===== src/rtl/game_text_pkg.sv =====
// Shared definitions for the text line driver and its message ROM.
// Contents: letter codes understood by the letter bitmap, letter width,
// driver state encoding and the message selector type.
package game_text_pkg;

   localparam int LETTER_W = 6;

   typedef enum logic [LETTER_W-1:0] {
      BLANK = 6'd0,
      P     = 6'd1,
      R     = 6'd2,
      E     = 6'd3,
      S     = 6'd4,
      A     = 6'd5,
      C     = 6'd6,
      T     = 6'd7,
      O     = 6'd8,
      N     = 6'd9,
      D     = 6'd10,
      M     = 6'd11,
      I     = 6'd12,
      Z     = 6'd13,
      B     = 6'd14,
      K     = 6'd15,
      Y     = 6'd16,
      U     = 6'd17,
      W     = 6'd18,
      L     = 6'd19
   } letter_t;

   // first code the bitmap cannot draw
   localparam logic [LETTER_W-1:0] LETTER_LIMIT = 6'd20;

   typedef enum logic [1:0] {
      ST_IDLE   = 2'd0,
      ST_REVEAL = 2'd1,
      ST_HOLD   = 2'd2
   } state_t;

   typedef logic [1:0] msg_idx_t;

endpackage


===== src/rtl/game_text_rom.sv =====
// Combinational message ROM: (message, cell index) -> letter code.
// Ports:
//   msg  - message selector (0 BRICKS, 1 PRESS START, 2 YOU WIN, 3 YOU LOSE)
//   idx  - character cell index; cells past the end of a message are blank
//   code - letter code, anything the bitmap cannot draw is returned as blank
module game_text_rom
   import game_text_pkg::*;
(
   input  msg_idx_t              msg,
   input  logic [10:0]           idx,
   output logic [LETTER_W-1:0]   code
);

   letter_t ch;

   always_comb begin
      ch = BLANK;
      case (msg)
         2'd0: begin
            case (idx)
               11'd0:   ch = B;
               11'd1:   ch = R;
               11'd2:   ch = I;
               11'd3:   ch = C;
               11'd4:   ch = K;
               11'd5:   ch = S;
               default: ch = BLANK;
            endcase
         end
         2'd1: begin
            case (idx)
               11'd0:   ch = P;
               11'd1:   ch = R;
               11'd2:   ch = E;
               11'd3:   ch = S;
               11'd4:   ch = S;
               11'd5:   ch = BLANK;
               11'd6:   ch = S;
               11'd7:   ch = T;
               11'd8:   ch = A;
               11'd9:   ch = R;
               11'd10:  ch = T;
               default: ch = BLANK;
            endcase
         end
         2'd2: begin
            case (idx)
               11'd0:   ch = Y;
               11'd1:   ch = O;
               11'd2:   ch = U;
               11'd3:   ch = BLANK;
               11'd4:   ch = W;
               11'd5:   ch = I;
               11'd6:   ch = N;
               default: ch = BLANK;
            endcase
         end
         2'd3: begin
            case (idx)
               11'd0:   ch = Y;
               11'd1:   ch = O;
               11'd2:   ch = U;
               11'd3:   ch = BLANK;
               11'd4:   ch = L;
               11'd5:   ch = O;
               11'd6:   ch = S;
               11'd7:   ch = E;
               default: ch = BLANK;
            endcase
         end
      endcase

      if (ch >= LETTER_LIMIT) code = '0;
      else                    code = ch;
   end

endmodule


===== src/rtl/game_text_line_driver.sv =====
// Pixel-side driver for the letter bitmap: maps the VGA pixel coordinate to
// a character cell, letter code and in-cell offsets, and plays a typewriter
// reveal of one of four messages (one more character every
// CHAR_DELAY_FRAMES frames, then hold).
// Ports:
//   clk, reset          - pixel clock, synchronous active-high reset
//   pixelX, pixelY      - current pixel coordinate
//   startOfFrame        - one pulse per frame, paces the reveal
//   start, clear        - begin reveal of msgSel / blank and go idle
//   msgSel              - message latched on start
//   letter, offsetX,
//   offsetY,
//   InsideRectangle     - registered bitmap inputs, one cycle after the pixel
//   busy, done          - revealing / holding the full message
// Optional build macro TEXT_BLINK_EN: blinks the held message with a
// half-period of BLINK_FRAMES frames.
//
// state     | meaning
// ----------+--------------------------------------------------
// ST_IDLE   | nothing displayed, waiting for start
// ST_REVEAL | cells 0..reveal_q-1 displayed, reveal advancing
// ST_HOLD   | whole line displayed until start/clear
module game_text_line_driver
   import game_text_pkg::*;
#(
   parameter logic [10:0] TOP_LEFT_X        = 11'd128,
   parameter logic [10:0] TOP_LEFT_Y        = 11'd200,
   parameter int          SCALE_SHIFT       = 2,
   parameter int          NUM_CHARS         = 16,
   parameter int          CHAR_DELAY_FRAMES = 8,
   parameter int          BLINK_FRAMES      = 32
)(
   input  logic                  clk,
   input  logic                  reset,
   input  logic [10:0]           pixelX,
   input  logic [10:0]           pixelY,
   input  logic                  startOfFrame,
   input  logic                  start,
   input  logic                  clear,
   input  logic [1:0]            msgSel,
   output logic [LETTER_W-1:0]   letter,
   output logic [10:0]           offsetX,
   output logic [10:0]           offsetY,
   output logic                  InsideRectangle,
   output logic                  busy,
   output logic                  done
);

   localparam int CELL_W    = 8 << SCALE_SHIFT;
   localparam int CELL_H    = 16 << SCALE_SHIFT;
   localparam int IDX_SHIFT = 3 + SCALE_SHIFT;
   localparam int X_END     = int'(TOP_LEFT_X) + NUM_CHARS * CELL_W;
   localparam int Y_END     = int'(TOP_LEFT_Y) + CELL_H;
   localparam int RC_W      = $clog2(NUM_CHARS + 1);
   localparam int FT_W      = (CHAR_DELAY_FRAMES > 1) ? $clog2(CHAR_DELAY_FRAMES) : 1;

   localparam logic [RC_W-1:0] RC_FULL    = RC_W'(NUM_CHARS);
   localparam logic [FT_W-1:0] FT_LOAD    = FT_W'(CHAR_DELAY_FRAMES - 1);
   localparam logic [10:0]     OFF_X_MASK = 11'(CELL_W - 1);
   localparam logic [10:0]     OFF_Y_MASK = 11'(CELL_H - 1);

   state_t                state_q, state_d;
   msg_idx_t              msg_q, msg_d;
   logic [RC_W-1:0]       reveal_q, reveal_d;
   logic [FT_W-1:0]       ftmr_q, ftmr_d;

   logic                  in_line;
   logic [10:0]           rel_x, rel_y;
   logic [10:0]           cell_idx;
   logic [LETTER_W-1:0]   rom_code;
   logic                  shown;
   logic                  blank_blink;

   // ---------------- geometry ----------------
   // bounds are checked on the raw coordinate so the wrapped subtraction
   // below can never produce a false hit left of / above the line
   always_comb begin
      in_line = (int'(pixelX) >= int'(TOP_LEFT_X)) && (int'(pixelX) < X_END) &&
                (int'(pixelY) >= int'(TOP_LEFT_Y)) && (int'(pixelY) < Y_END);
      rel_x    = pixelX - TOP_LEFT_X;
      rel_y    = pixelY - TOP_LEFT_Y;
      cell_idx = rel_x >> IDX_SHIFT;
   end

   game_text_rom u_rom (
      .msg  (msg_q),
      .idx  (cell_idx),
      .code (rom_code)
   );

   // ---------------- sequencing FSM ----------------
   always_ff @(posedge clk) begin
      if (reset) begin
         state_q  <= ST_IDLE;
         msg_q    <= '0;
         reveal_q <= '0;
         ftmr_q   <= '0;
      end else begin
         state_q  <= state_d;
         msg_q    <= msg_d;
         reveal_q <= reveal_d;
         ftmr_q   <= ftmr_d;
      end
   end

   // frame timer is a down-counter: reloaded on start, next cell revealed
   // on the frame pulse that finds it at zero
   always_comb begin
      state_d  = state_q;
      msg_d    = msg_q;
      reveal_d = reveal_q;
      ftmr_d   = ftmr_q;
      if (clear) begin
         state_d  = ST_IDLE;
         reveal_d = '0;
         ftmr_d   = '0;
      end else if (start) begin
         msg_d    = msgSel;
         reveal_d = RC_W'(1);
         ftmr_d   = FT_LOAD;
         state_d  = (NUM_CHARS == 1) ? ST_HOLD : ST_REVEAL;
      end else if (state_q == ST_REVEAL && startOfFrame) begin
         if (ftmr_q == '0) begin
            ftmr_d   = FT_LOAD;
            reveal_d = reveal_q + RC_W'(1);
            if (reveal_d == RC_FULL) state_d = ST_HOLD;
         end else begin
            ftmr_d = ftmr_q - FT_W'(1);
         end
      end
   end

   assign busy = (state_q == ST_REVEAL);
   assign done = (state_q == ST_HOLD);

   // ---------------- optional blink in HOLD ----------------
`ifdef TEXT_BLINK_EN
   localparam int BT_W = (BLINK_FRAMES > 1) ? $clog2(BLINK_FRAMES) : 1;
   localparam logic [BT_W-1:0] BT_LOAD = BT_W'(BLINK_FRAMES - 1);

   logic [BT_W-1:0] btmr_q, btmr_d;
   logic            phase_q, phase_d;

   // anything other than staying in HOLD re-arms the timer with phase 0,
   // so every entry into HOLD starts visible
   always_comb begin
      btmr_d  = btmr_q;
      phase_d = phase_q;
      if (state_q == ST_HOLD && state_d == ST_HOLD) begin
         if (startOfFrame) begin
            if (btmr_q == '0) begin
               btmr_d  = BT_LOAD;
               phase_d = ~phase_q;
            end else begin
               btmr_d = btmr_q - BT_W'(1);
            end
         end
      end else begin
         btmr_d  = BT_LOAD;
         phase_d = 1'b0;
      end
   end

   always_ff @(posedge clk) begin
      if (reset) begin
         btmr_q  <= BT_LOAD;
         phase_q <= 1'b0;
      end else begin
         btmr_q  <= btmr_d;
         phase_q <= phase_d;
      end
   end

   assign blank_blink = phase_q;
`else
   assign blank_blink = 1'b0;

   // blink period only matters when the blink option is built in
   if (BLINK_FRAMES < 1) begin : g_blink_frames_unused
   end
`endif

   // ---------------- output registers ----------------
   assign shown = in_line && (cell_idx < 11'(reveal_q)) && (state_q != ST_IDLE);

   always_ff @(posedge clk) begin
      if (reset) begin
         letter          <= '0;
         offsetX         <= '0;
         offsetY         <= '0;
         InsideRectangle <= 1'b0;
      end else begin
         letter          <= shown ? rom_code : '0;
         offsetX         <= rel_x & OFF_X_MASK;
         offsetY         <= rel_y & OFF_Y_MASK;
         InsideRectangle <= shown && !blank_blink;
      end
   end

endmodule

===== config.mk =====
export PLATFORM = ihp-sg13g2
export DESIGN_NAME = game_text_line_driver
export DESIGN_NICKNAME = d
export VERILOG_FILES = /design/src/rtl/game_text_pkg.sv /design/src/rtl/game_text_rom.sv /design/src/rtl/game_text_line_driver.sv
export SDC_FILE = /design/constraint.sdc
export NUM_CORES = 1
export LEC_CHECK = 0
export BUFFER_PORTS_ARGS = -buffer_cell sg13g2_buf_2
export CAP_MARGIN = 20
export CELL_PAD_IN_SITES_DETAIL_PLACEMENT = 0
export CELL_PAD_IN_SITES_GLOBAL_PLACEMENT = 1
export CORE_MARGIN = 20
export CORE_UTILIZATION = 42
export CTS_CLUSTER_DIAMETER = 200
export DETAILED_ROUTE_END_ITERATION = 12
export PLACE_DENSITY = 0.84
export SLEW_MARGIN = 5
export SYNTH_ARGS = -nofsm -noshare
export SYNTH_HDL_FRONTEND = slang
export SYNTH_SLANG_ARGS = --single-unit

===== constraint.sdc =====
create_clock -name clk -period 1.8 [get_ports clk]
set_input_delay 0.18 -clock clk [delete_from_list [all_inputs] [get_ports clk]]
set_output_delay 0.18 -clock clk [all_outputs]
set_load 0.05 [all_outputs]

==> reports/metrics.csv, run 1 <==
metric;value;unit
status;completed;
Metal4 WL post-DR;118;um
final setup vio count;0;
DR vias;1357;
# DRC;0;
Compound-Gate Fraction of Synth Area;0.141;
post-synth cell types;31;
Worst EP arrival;1.16;ns
WHS Path Cells;2;
max-fanout violation count;0;
gpl congestion;0.527;
HP Start;pixelY[1];
Simple-Gate Fraction of Synth Area;0.246;
Crit Path Class;flop to flop;
CP startpoint kind;flop;
combinational share of power;0.113;
Clock Latency Late Sink;0.22;ns
Fin Setup TNS;0;ns
Mapped Cells;184;
Slew Viols, Final;0;
instance count on the critical path;5;
# resized after CTS;0;
Finished Core Util;0.554;
Die W;123;um
area leader, netlist;dfrbpq_1;
DR iter-0 viols;112;
post-CTS setup buffers;0;
Mapped Area;2890;um^2
Post-CTS Hold Fix Bufs;0;
CP top delay family;simple AND/OR/NAND/NOR gates;
RSZ-0062 raised after global routing;no;
fraction of layout cells with a size suffix above 1;0.222;
detailed-route wire length;5700;um
mean post-synth cell area;15.7;um^2
Max-Cap Viols;0;
fin crit share;0.591;
grt total ovfl;0;
clock power share;0.242;
Worst R2R Start;state_q[0];
crit end category;flop;
FF+latch count, synth;29;
Die H;123;um
H-tree depth;3;
CP cell instances;nor2b_2 -> and4_1 -> nand4_1 -> a21oi_1 -> nor2_1;
Initial Util;0.441;
hold endpoint;offsetY[1];
Die ar.;15100;um^2
antenna cells;0;
IO Port Bufs;47;
P&R area growth vs syn;25.6;%
most frequent cells in the layout;47 x buf_2, 29 x dfrbpq_1, 29 x tiehi, 22 x nor2_1, 17 x a21oi_1;
Crit Path Max Fanout;4;
main flop type after synthesis;dfrbpq_1;
vias in the first global route;1431;
Tmin final;1.06;ns
largest net degree at the start of global routing;9;
Vias/cell;5.03;
switching share of power;0.188;
Peak VDD IR;1630;uV
core footprint;6550;um^2
Worst-Margin Slew;0.257;ns
I/O pin total;60;
Clock Tree Root;buf_4;
mux share of post-synthesis cell area;0.00627;
post-placement cell area;3490;um^2
Psw;262;uW
nets@finish;298;
dpl cells;258;
Num CTS Buffers;9;
register area share after synthesis;0.491;
Fin. Hold Viols;0;
crit path from;state_q[0];
DRT Pass-1 Iters;4;
FF-to-FF path depth;5;
Power Internal;1.13;mW
post-DR wirelength/cell;21.1;um
Layout Skew;0.00232;ns
largest stage delay on the critical path;0.22;ns
Max-slew headroom;0.898;
CP Data Required Time;1.90;ns
Non-Filler Instances;270;
DRT Metal2 WL;3260;um
gr usage total;0.0548;
Worst-path clk slew;0.04;ns
Reg power frac;0.646;
worst min path class;input port to flop;
final non-filler cell area;3630;um^2
worst reg2reg setup slack;0.74;ns
Area contributors post-synth;dfrbpq_1 49%, nor2_1 5.5%, a21oi_1 5.3%;
top-area cell type share of the netlist area;0.491;
CTS Buffer Depth;2;
Max Freq;0.941;GHz
Yosys warning total;1;
first-pass GRT wire length;9050;um
HPWL after detailed placement;4660;um
Top Layer Used;Metal4;
Metal3 wire length;2330;um
Lkg Pwr;194;nW
worst path bufs/invs;0;
number of well taps;0;
Reg2Reg Capture Point;state_q[0];
FP Rows;21;
CP max-delay cell;and4_1;
largest family of logic cells by synthesized area;simple AND/OR/NAND/NOR gates;
commonest non-fill, non-tap cell in the layout;buf_2;
CTS tree;done;
Sink Count;29;
DRT antenna net count;0;
pwr/cell area;383;nW/um^2
initial antenna violation count;0;
xor and xnor fraction of the mapped netlist area;0.0402;
through the flow:
step | power (mW) | hold slack [ns] | worst slack, ns
final | 1.39 | 0.110 | 0.737
after floorplan | 1.02 | 0.233 | 0.672
after global routing | 1.45 | 0.0776 | 0.617
after global placement | 1.06 | 0.294 | 0.637
after CTS | 1.41 | 0.0981 | 0.718
after detailed placement | 1.06 | 0.315 | 0.601
cells by family after synthesis:
| logic type | count (synthesis) |
|---|---|
| compound gates | 40 |
| xor+xnor | 8 |
| buf+inv | 26 |
| flops | 29 |
| mux | 1 |
| other cells | 2 |
| simple gates | 78 |
state kept, by name, indices dropped and copies added, names as in the netlist:
signal	cells
ftmr_q	3
msg_q	2
letter	5
offsetX	5
InsideRectangle	1
state_q	2
offsetY	6
reveal_q	5
power groups by stage:
stage,sequential (mW),clock [mW],combinational [mW]
5_1_grt,0.900,0.374,0.171
4_1_cts,0.899,0.351,0.156
2_1_floorplan,0.928,0,0.0925
6_report,0.899,0.336,0.157
3_3_place_gp,0.907,0,0.155
3_5_place_dp,0.908,0,0.156
cells in the mapped netlist, drive strengths merged, types with 3 or more instances:
library cell,n
dfrbpq,29
nor2,23
buf,18
a21oi,17
nor2b,16
o21ai,11
inv,8
nand2,8
nand3,8
nand2b,6
a221oi,5
xor2,5
a22oi,4
a21o,3
nor3,3
nor4,3
xnor2,3
metal layers:
layer / up-vias / GRT usage
Metal1: 770 / -
Metal4: 0 / 0
Metal3: 19 / 0.0824
Metal2: 568 / 0.145
Metal5: - / 0
final cells by class:
class,instances,area [um^2]
tie cells,41,298
repair buffers,53,470
clock inverters,3,16.3
multi-input cells,127,1250
flip-flops and latches,29,1420
clock buffers,9,131
fillers,388,2920
inverters,8,43.5
worst max path at each step:
stage / endpoint / slack (ns)
CTS: state_q[0] / 0.72
finish: state_q[0] / 0.74
floorplan: state_q[0] / 0.67
detailed placement: letter[2] / 0.60
global route: state_q[0] / 0.62
global placement: letter[1] / 0.64
(Power assumes the default switching activity.)
==> run 2: changes to the inputs <==
--- a/config.mk
+++ b/config.mk
@@ -5,15 +5,16 @@
 export SDC_FILE = /design/constraint.sdc
 export NUM_CORES = 1
 export LEC_CHECK = 0
+export ABC_AREA = 1
 export BUFFER_PORTS_ARGS = -buffer_cell sg13g2_buf_2
 export CAP_MARGIN = 20
 export CELL_PAD_IN_SITES_DETAIL_PLACEMENT = 0
 export CELL_PAD_IN_SITES_GLOBAL_PLACEMENT = 1
 export CORE_MARGIN = 20
-export CORE_UTILIZATION = 42
+export CORE_UTILIZATION = 38
 export CTS_CLUSTER_DIAMETER = 200
 export DETAILED_ROUTE_END_ITERATION = 12
-export PLACE_DENSITY = 0.84
+export PLACE_DENSITY = 0.79
 export SLEW_MARGIN = 5
 export SYNTH_ARGS = -nofsm -noshare
 export SYNTH_HDL_FRONTEND = slang
==> constraint.sdc (replaced) <==
create_clock -name clk -period 1.03 [get_ports clk]
set_input_delay 0.103 -clock clk [delete_from_list [all_inputs] [get_ports clk]]
set_output_delay 0.103 -clock clk [all_outputs]
set_load 0.05 [all_outputs]
==> run 2 against run 1 <==
  * Worst hold slack got worse by 0.081 ns
  * Die area rose by 9.0%
  * First-iteration DRC count fell by 39%
  * Design area rose by 7.9%
  * Fmax rose by 4.9%
  * Combinational power rose by 81%
  * Clock-buffer cell count rose by 4
  * Clock skew rose by 0.0046 ns
  * Via count rose by 11%
==> reports/metrics.csv, run 2 <==
metric;value;unit
status;completed;
fraction of layout cells with a size suffix above 1;0.239;
Mapped Cells;222;
Initial Util;0.406;
final setup vio count;0;
worst reg2reg setup slack;0.02;ns
Metal3 wire length;2350;um
main flop type after synthesis;dfrbpq_1;
Num CTS Buffers;9;
gr usage total;0.0521;
initial antenna violation count;0;
Clock Tree Root;buf_4;
crit end category;flop;
Mapped Area;2970;um^2
FP Rows;22;
DRT Pass-1 Iters;4;
Reg2Reg Capture Point;state_q[0];
nets@finish;351;
IO Port Bufs;47;
Metal4 WL post-DR;38;um
xor and xnor fraction of the mapped netlist area;0.00978;
DRT antenna net count;0;
max-fanout violation count;0;
Max-Cap Viols;0;
Synth top cells by count;39 x nand2_1, 34 x nor2_1, 29 x dfrbpq_1;
Lkg Pwr;221;nW
Area contributors post-synth;dfrbpq_1 48%, nand2_1 9.5%, nor2_1 8.3%;
WHS Path Cells;2;
Worst-path clk slew;0.04;ns
Layout Skew;0.00690;ns
HP Start;pixelY[3];
Die ar.;16500;um^2
HPWL after detailed placement;4810;um
Worst R2R Start;state_q[0];
Worst EP arrival;1.11;ns
P&R area growth vs syn;32.0;%
detailed-route wire length;5800;um
DR iter-0 viols;68;
Min Hold Slack;0.0294;ns
Crit Path Max Fanout;4;
hold endpoint;offsetY[3];
Slew Viols, Final;0;
Worst-Margin Slew;0.168;ns
antenna cells;0;
CP Data Required Time;1.13;ns
count leader, synth;nand2_1;
first-pass GRT wire length;9220;um
Yosys warning total;1;
FF+latch count, synth;29;
largest net degree at the start of global routing;9;
most frequent cells in the layout;50 x buf_2, 38 x nand2_1, 32 x nor2_1, 30 x inv_1, 29 x tiehi;
Fin Setup TNS;0;ns
Die H;128;um
Compound-Gate Fraction of Synth Area;0.0770;
RSZ-0062 raised after global routing;yes;
I/O pin total;60;
Max-slew headroom;0.933;
Peak VDD IR;5650;uV
DR vias;1503;
Sink Count;29;
fin crit share;0.984;
Crit Path Class;flop to flop;
Die W;128;um
mean post-synth cell area;13.4;um^2
area leader, netlist;dfrbpq_1;
CP startpoint kind;flop;
FF-to-FF path depth;10;
number of well taps;0;
Clock Latency Late Sink;0.22;ns
H-tree depth;3;
Max Freq;0.986;GHz
CTS Buffer Depth;2;
Fillers;467;
core footprint;7300;um^2
Fin. Hold Viols;0;
worst min path class;input port to flop;
Biggest register;offsetY;
DRT Metal2 WL;3400;um
commonest non-fill, non-tap cell in the layout;buf_2;
top-area cell type share of the netlist area;0.479;
Finished Core Util;0.537;
vias in the first global route;1560;
gpl congestion;0.530;
pwr/cell area;640;nW/um^2
post-synth cell types;25;
Vias/cell;4.60;
largest family of logic cells by synthesized area;simple AND/OR/NAND/NOR gates;
grt total ovfl;0;
register area share after synthesis;0.479;
max FFs per register;6;
Tmin final;1.01;ns
CTS tree;done;
crit path from;state_q[0];
Simple-Gate Fraction of Synth Area;0.339;
post-DR wirelength/cell;17.7;um
mux share of post-synthesis cell area;0;
# DRC;0;
## run 2: per-stage QoR
step,cell area [um^2],instances,power (mW),worst slack [ns]
floorplan,3250,261,1.78,-0.170
global placement,3670,307,1.86,-0.000833
detailed placement,3670,307,1.86,-0.0204
CTS,3890,327,2.53,0.00261
global route,3920,327,2.61,-0.0601
finish,3920,327,2.51,0.0163
## run 2: power by group
group	internal [mW]	switching, mW
clock	0.371	0.282
sequential	1.56	0.00867
combinational	0.0882	0.195
total	2.02	0.486
## run 2: critical path, stage by stage, from the launching register on
cell	delay [ns]
dfrbpq_2	0.19
inv_2	0.03
nor2_2	0.06
nand2_2	0.06
nor2_2	0.07
nand3_1	0.08
buf_4	0.10
nor3_2	0.11
nand2_2	0.10
nand2_2	0.05
a21oi_2	0.05
## run 2: logic make-up (layout without fill, tap and decap cells)
group	Yosys count	in the layout
AND/OR/NAND/NOR	122	122
flip-flops	29	29
AO/OA/AOI/OAI	24	24
XOR/XNOR	2	2
other	2	41
buffers and inverters	43	109
## run 2: area by class of cell
| class | instances | area [um^2] | area share |
|---|---|---|---|
| inverter | 29 | 161 | 0.0412 |
| sequential | 29 | 1420 | 0.363 |
| tie | 41 | 298 | 0.0759 |
| clock buffer | 13 | 160 | 0.0407 |
| timing repair buffer | 64 | 562 | 0.144 |
| clock inverter | 3 | 16.3 | 0.00417 |
| multi-input combinational | 148 | 1300 | 0.331 |
## run 2: worst max-delay path by stage
stage                        endpoint  slack, ns
after global routing       state_q[0]      -0.06
after CTS                 reveal_q[4]      0.003
after floorplan            state_q[0]      -0.17
after global placement      letter[1]    -0.0008
after detailed placement    letter[4]      -0.02
final                      state_q[0]       0.02
## run 2: repair_timing
item	in CTS	in global routing
pin swaps	3	7
hold buffers	0	0
setup buffers	4	0
gates resized for setup	2	7
endpoints found under the setup margin	3	11
## run 2: routing by layer
layer,GRT usage,vias to the layer above,part of all wire
Metal2,0.138,613,0.59
Metal1,-,880,-
Metal3,0.0776,10,0.41
Metal5,0,-,0
Metal4,0,0,0.0066
==> run 3: changes to the inputs <==
--- a/config.mk
+++ b/config.mk
@@ -5,13 +5,12 @@
 export SDC_FILE = /design/constraint.sdc
 export NUM_CORES = 1
 export LEC_CHECK = 0
-export ABC_AREA = 1
 export BUFFER_PORTS_ARGS = -buffer_cell sg13g2_buf_2
 export CAP_MARGIN = 20
 export CELL_PAD_IN_SITES_DETAIL_PLACEMENT = 0
 export CELL_PAD_IN_SITES_GLOBAL_PLACEMENT = 1
 export CORE_MARGIN = 20
-export CORE_UTILIZATION = 38
+export CORE_UTILIZATION = 39
 export CTS_CLUSTER_DIAMETER = 200
 export DETAILED_ROUTE_END_ITERATION = 12
 export PLACE_DENSITY = 0.79
==> run 3 against run 2 <==
  * Combinational power increased by 6%
  * Global-route usage increased by 0.16 points
  * Clock power decreased by 1%
  * Setup slack improved by 0.059 ns
  * Core utilization increased by 1.3 points
  * Highest routed layer unchanged
  * Clock-buffer cell count unchanged
  * Wire length increased by 0.53%
  * Critical path depth decreased by 5
  * Cell count decreased by 7.3%
  * Largest power group unchanged
  * Sequential cell count unchanged
  * Total power increased by 0.44%
==> reports/metrics.csv, run 3 (synthesis gave the netlist of run 1 again) <==
metric;value;unit
status;completed;
pwr/cell area;641;nW/um^2
combinational share of power;0.119;
Fin. Hold Viols;0;
worst reg2reg setup slack;0.08;ns
core footprint;7150;um^2
Worst-Margin Slew;0.174;ns
Max-Cap Viols;0;
Num CTS Buffers;9;
gr usage total;0.0537;
post-DR wirelength/cell;19.2;um
gpl congestion;0.515;
Worst-path clk slew;0.04;ns
Initial Util;0.405;
Reg2Reg Capture Point;state_q[0];
FP Rows;22;
antenna cells;0;
number of well taps;0;
IO Port Bufs;47;
H-tree depth;3;
Biggest register;offsetY;
Lkg Pwr;215;nW
nets@finish;327;
switching share of power;0.190;
CP startpoint kind;flop;
Reg power frac;0.624;
# DRC;0;
DRT Pass-1 Iters;4;
FF-to-FF path depth;5;
Place WS;-0.0254;ns
first-pass GRT wire length;9310;um
commonest non-fill, non-tap cell in the layout;buf_2;
CP Data Required Time;1.13;ns
clock power share;0.256;
Finished Core Util;0.550;
Max-slew headroom;0.930;
Psw;478;uW
Die H;126;um
max-fanout violation count;0;
final setup vio count;0;
max FFs per register;6;
WHS Path Cells;2;
initial antenna violation count;0;
crit end category;flop;
Crit Path Max Fanout;4;
Slew Viols, Final;0;
CTS tree;done;
CP max-delay cell;dfrbpq_2;
Die W;126;um
Tmin final;0.955;ns
I/O pin total;60;
Clock Tree Root;buf_4;
detailed-route wire length;5830;um
largest stage delay on the critical path;0.19;ns
Peak VDD IR;3550;uV
CTS Buffer Depth;2;
grt total ovfl;0;
Worst Slack Setup Final;0.0752;ns
HPWL after detailed placement;4840;um
worst min path class;input port to flop;
fraction of layout cells with a size suffix above 1;0.228;
Tot Pwr;2.52;mW
Sink Count;29;
DR vias;1467;
P&R area growth vs syn;35.8;%
most frequent cells in the layout;49 x buf_2, 34 x buf_1, 29 x tiehi, 28 x dfrbpq_1, 22 x nor2_1;
CP cell instances;nor2b_2 -> and4_1 -> nand4_1 -> a21oi_1 -> nor2_1;
Die ar.;15900;um^2
Crit Path Class;flop to flop;
HP Start;pixelX[4];
Worst EP arrival;1.06;ns
largest net degree at the start of global routing;9;
DR iter-0 viols;65;
vias in the first global route;1520;
Vias/cell;4.84;
Max Freq;1.05;GHz
fin crit share;0.927;
Clock Latency Late Sink;0.22;ns
hold endpoint;offsetX[4];
DRT antenna net count;0;
Worst R2R Start;state_q[0];
Power Internal;2.04;mW
Layout Skew;0.00289;ns
==> run 3: cell count changes in the layout (fill, tap and decap cells not counted), sizes merged, moves of 4 or more <==
cell	before	now
a221oi	1	5
a22oi	0	4
buf	77	94
inv	32	11
nand2	41	8
nor2	37	23
nor3	9	3
xor2	1	5
==> run 3: per-stage QoR <==
stage	cells	hold slack (ns)	setup TNS, ns	cell area (um^2)
2_1_floorplan	223	0.156	-0.146	3180
3_3_place_gp	282	0.257	0	3690
3_5_place_dp	282	0.257	-0.0779	3690
4_1_cts	298	0.0141	0	3860
5_1_grt	303	0.00277	-0.00223	3930
6_report	303	0.0299	0	3930
==> run 3: how the worst max path moves through the flow <==
stage / end / slack (ns) / startpoint / depth (start not counted)
after floorplan: reveal_q[4] / -0.05 / state_q[0] / 5
after global placement: letter[1] / 0.03 / pixelY[4] / 7
after detailed placement: letter[2] / -0.03 / pixelY[4] / 7
after CTS: state_q[0] / 0.06 / state_q[0] / 5
after global routing: state_q[0] / -0.001 / state_q[0] / 5
final: state_q[0] / 0.08 / state_q[0] / 5
==> run 3: area by class of cell <==
class	instances	area, um^2
flip-flops and latches	29	1420
tie cells	41	298
multi-input cells	127	1270
fillers	438	3220
inverters	8	43.5
clock buffers	13	160
repair buffers	82	717
clock inverters	3	16.3
==> run 3: what timing repair did <==
item                                    4_1_cts  5_1_grt
setup buffers                                 0        4
hold buffers                                  0        1
gates resized for setup                       0        5
endpoints found under the hold margin         0        1
endpoints found under the setup margin        0        4
==> run 3: power groups by stage <==
| stage | registers [mW] | clock network [mW] | logic [mW] |
|---|---|---|---|
| 4_1_cts | 1.57 | 0.667 | 0.292 |
| 3_3_place_gp | 1.59 | 0 | 0.291 |
| 5_1_grt | 1.57 | 0.712 | 0.330 |
| 2_1_floorplan | 1.62 | 0 | 0.162 |
| 6_report | 1.57 | 0.645 | 0.301 |
| 3_5_place_dp | 1.59 | 0 | 0.292 |
==> run 3: layer usage <==
layer / vias up / track usage / routed length, um
Metal1: 839 / - / -
Metal2: 611 / 0.150 / 3450
Metal3: 17 / 0.0752 / 2320
Metal4: 0 / 0 / 59
Metal5: - / 0 / 0
==> run 3: critical path: cells and delay by family, from the launching register on <==
kind | cells | cell delay [ns]
flip-flops | 1 | 0.19
AND/OR/NAND/NOR | 4 | 0.53
AO/OA/AOI/OAI | 1 | 0.12
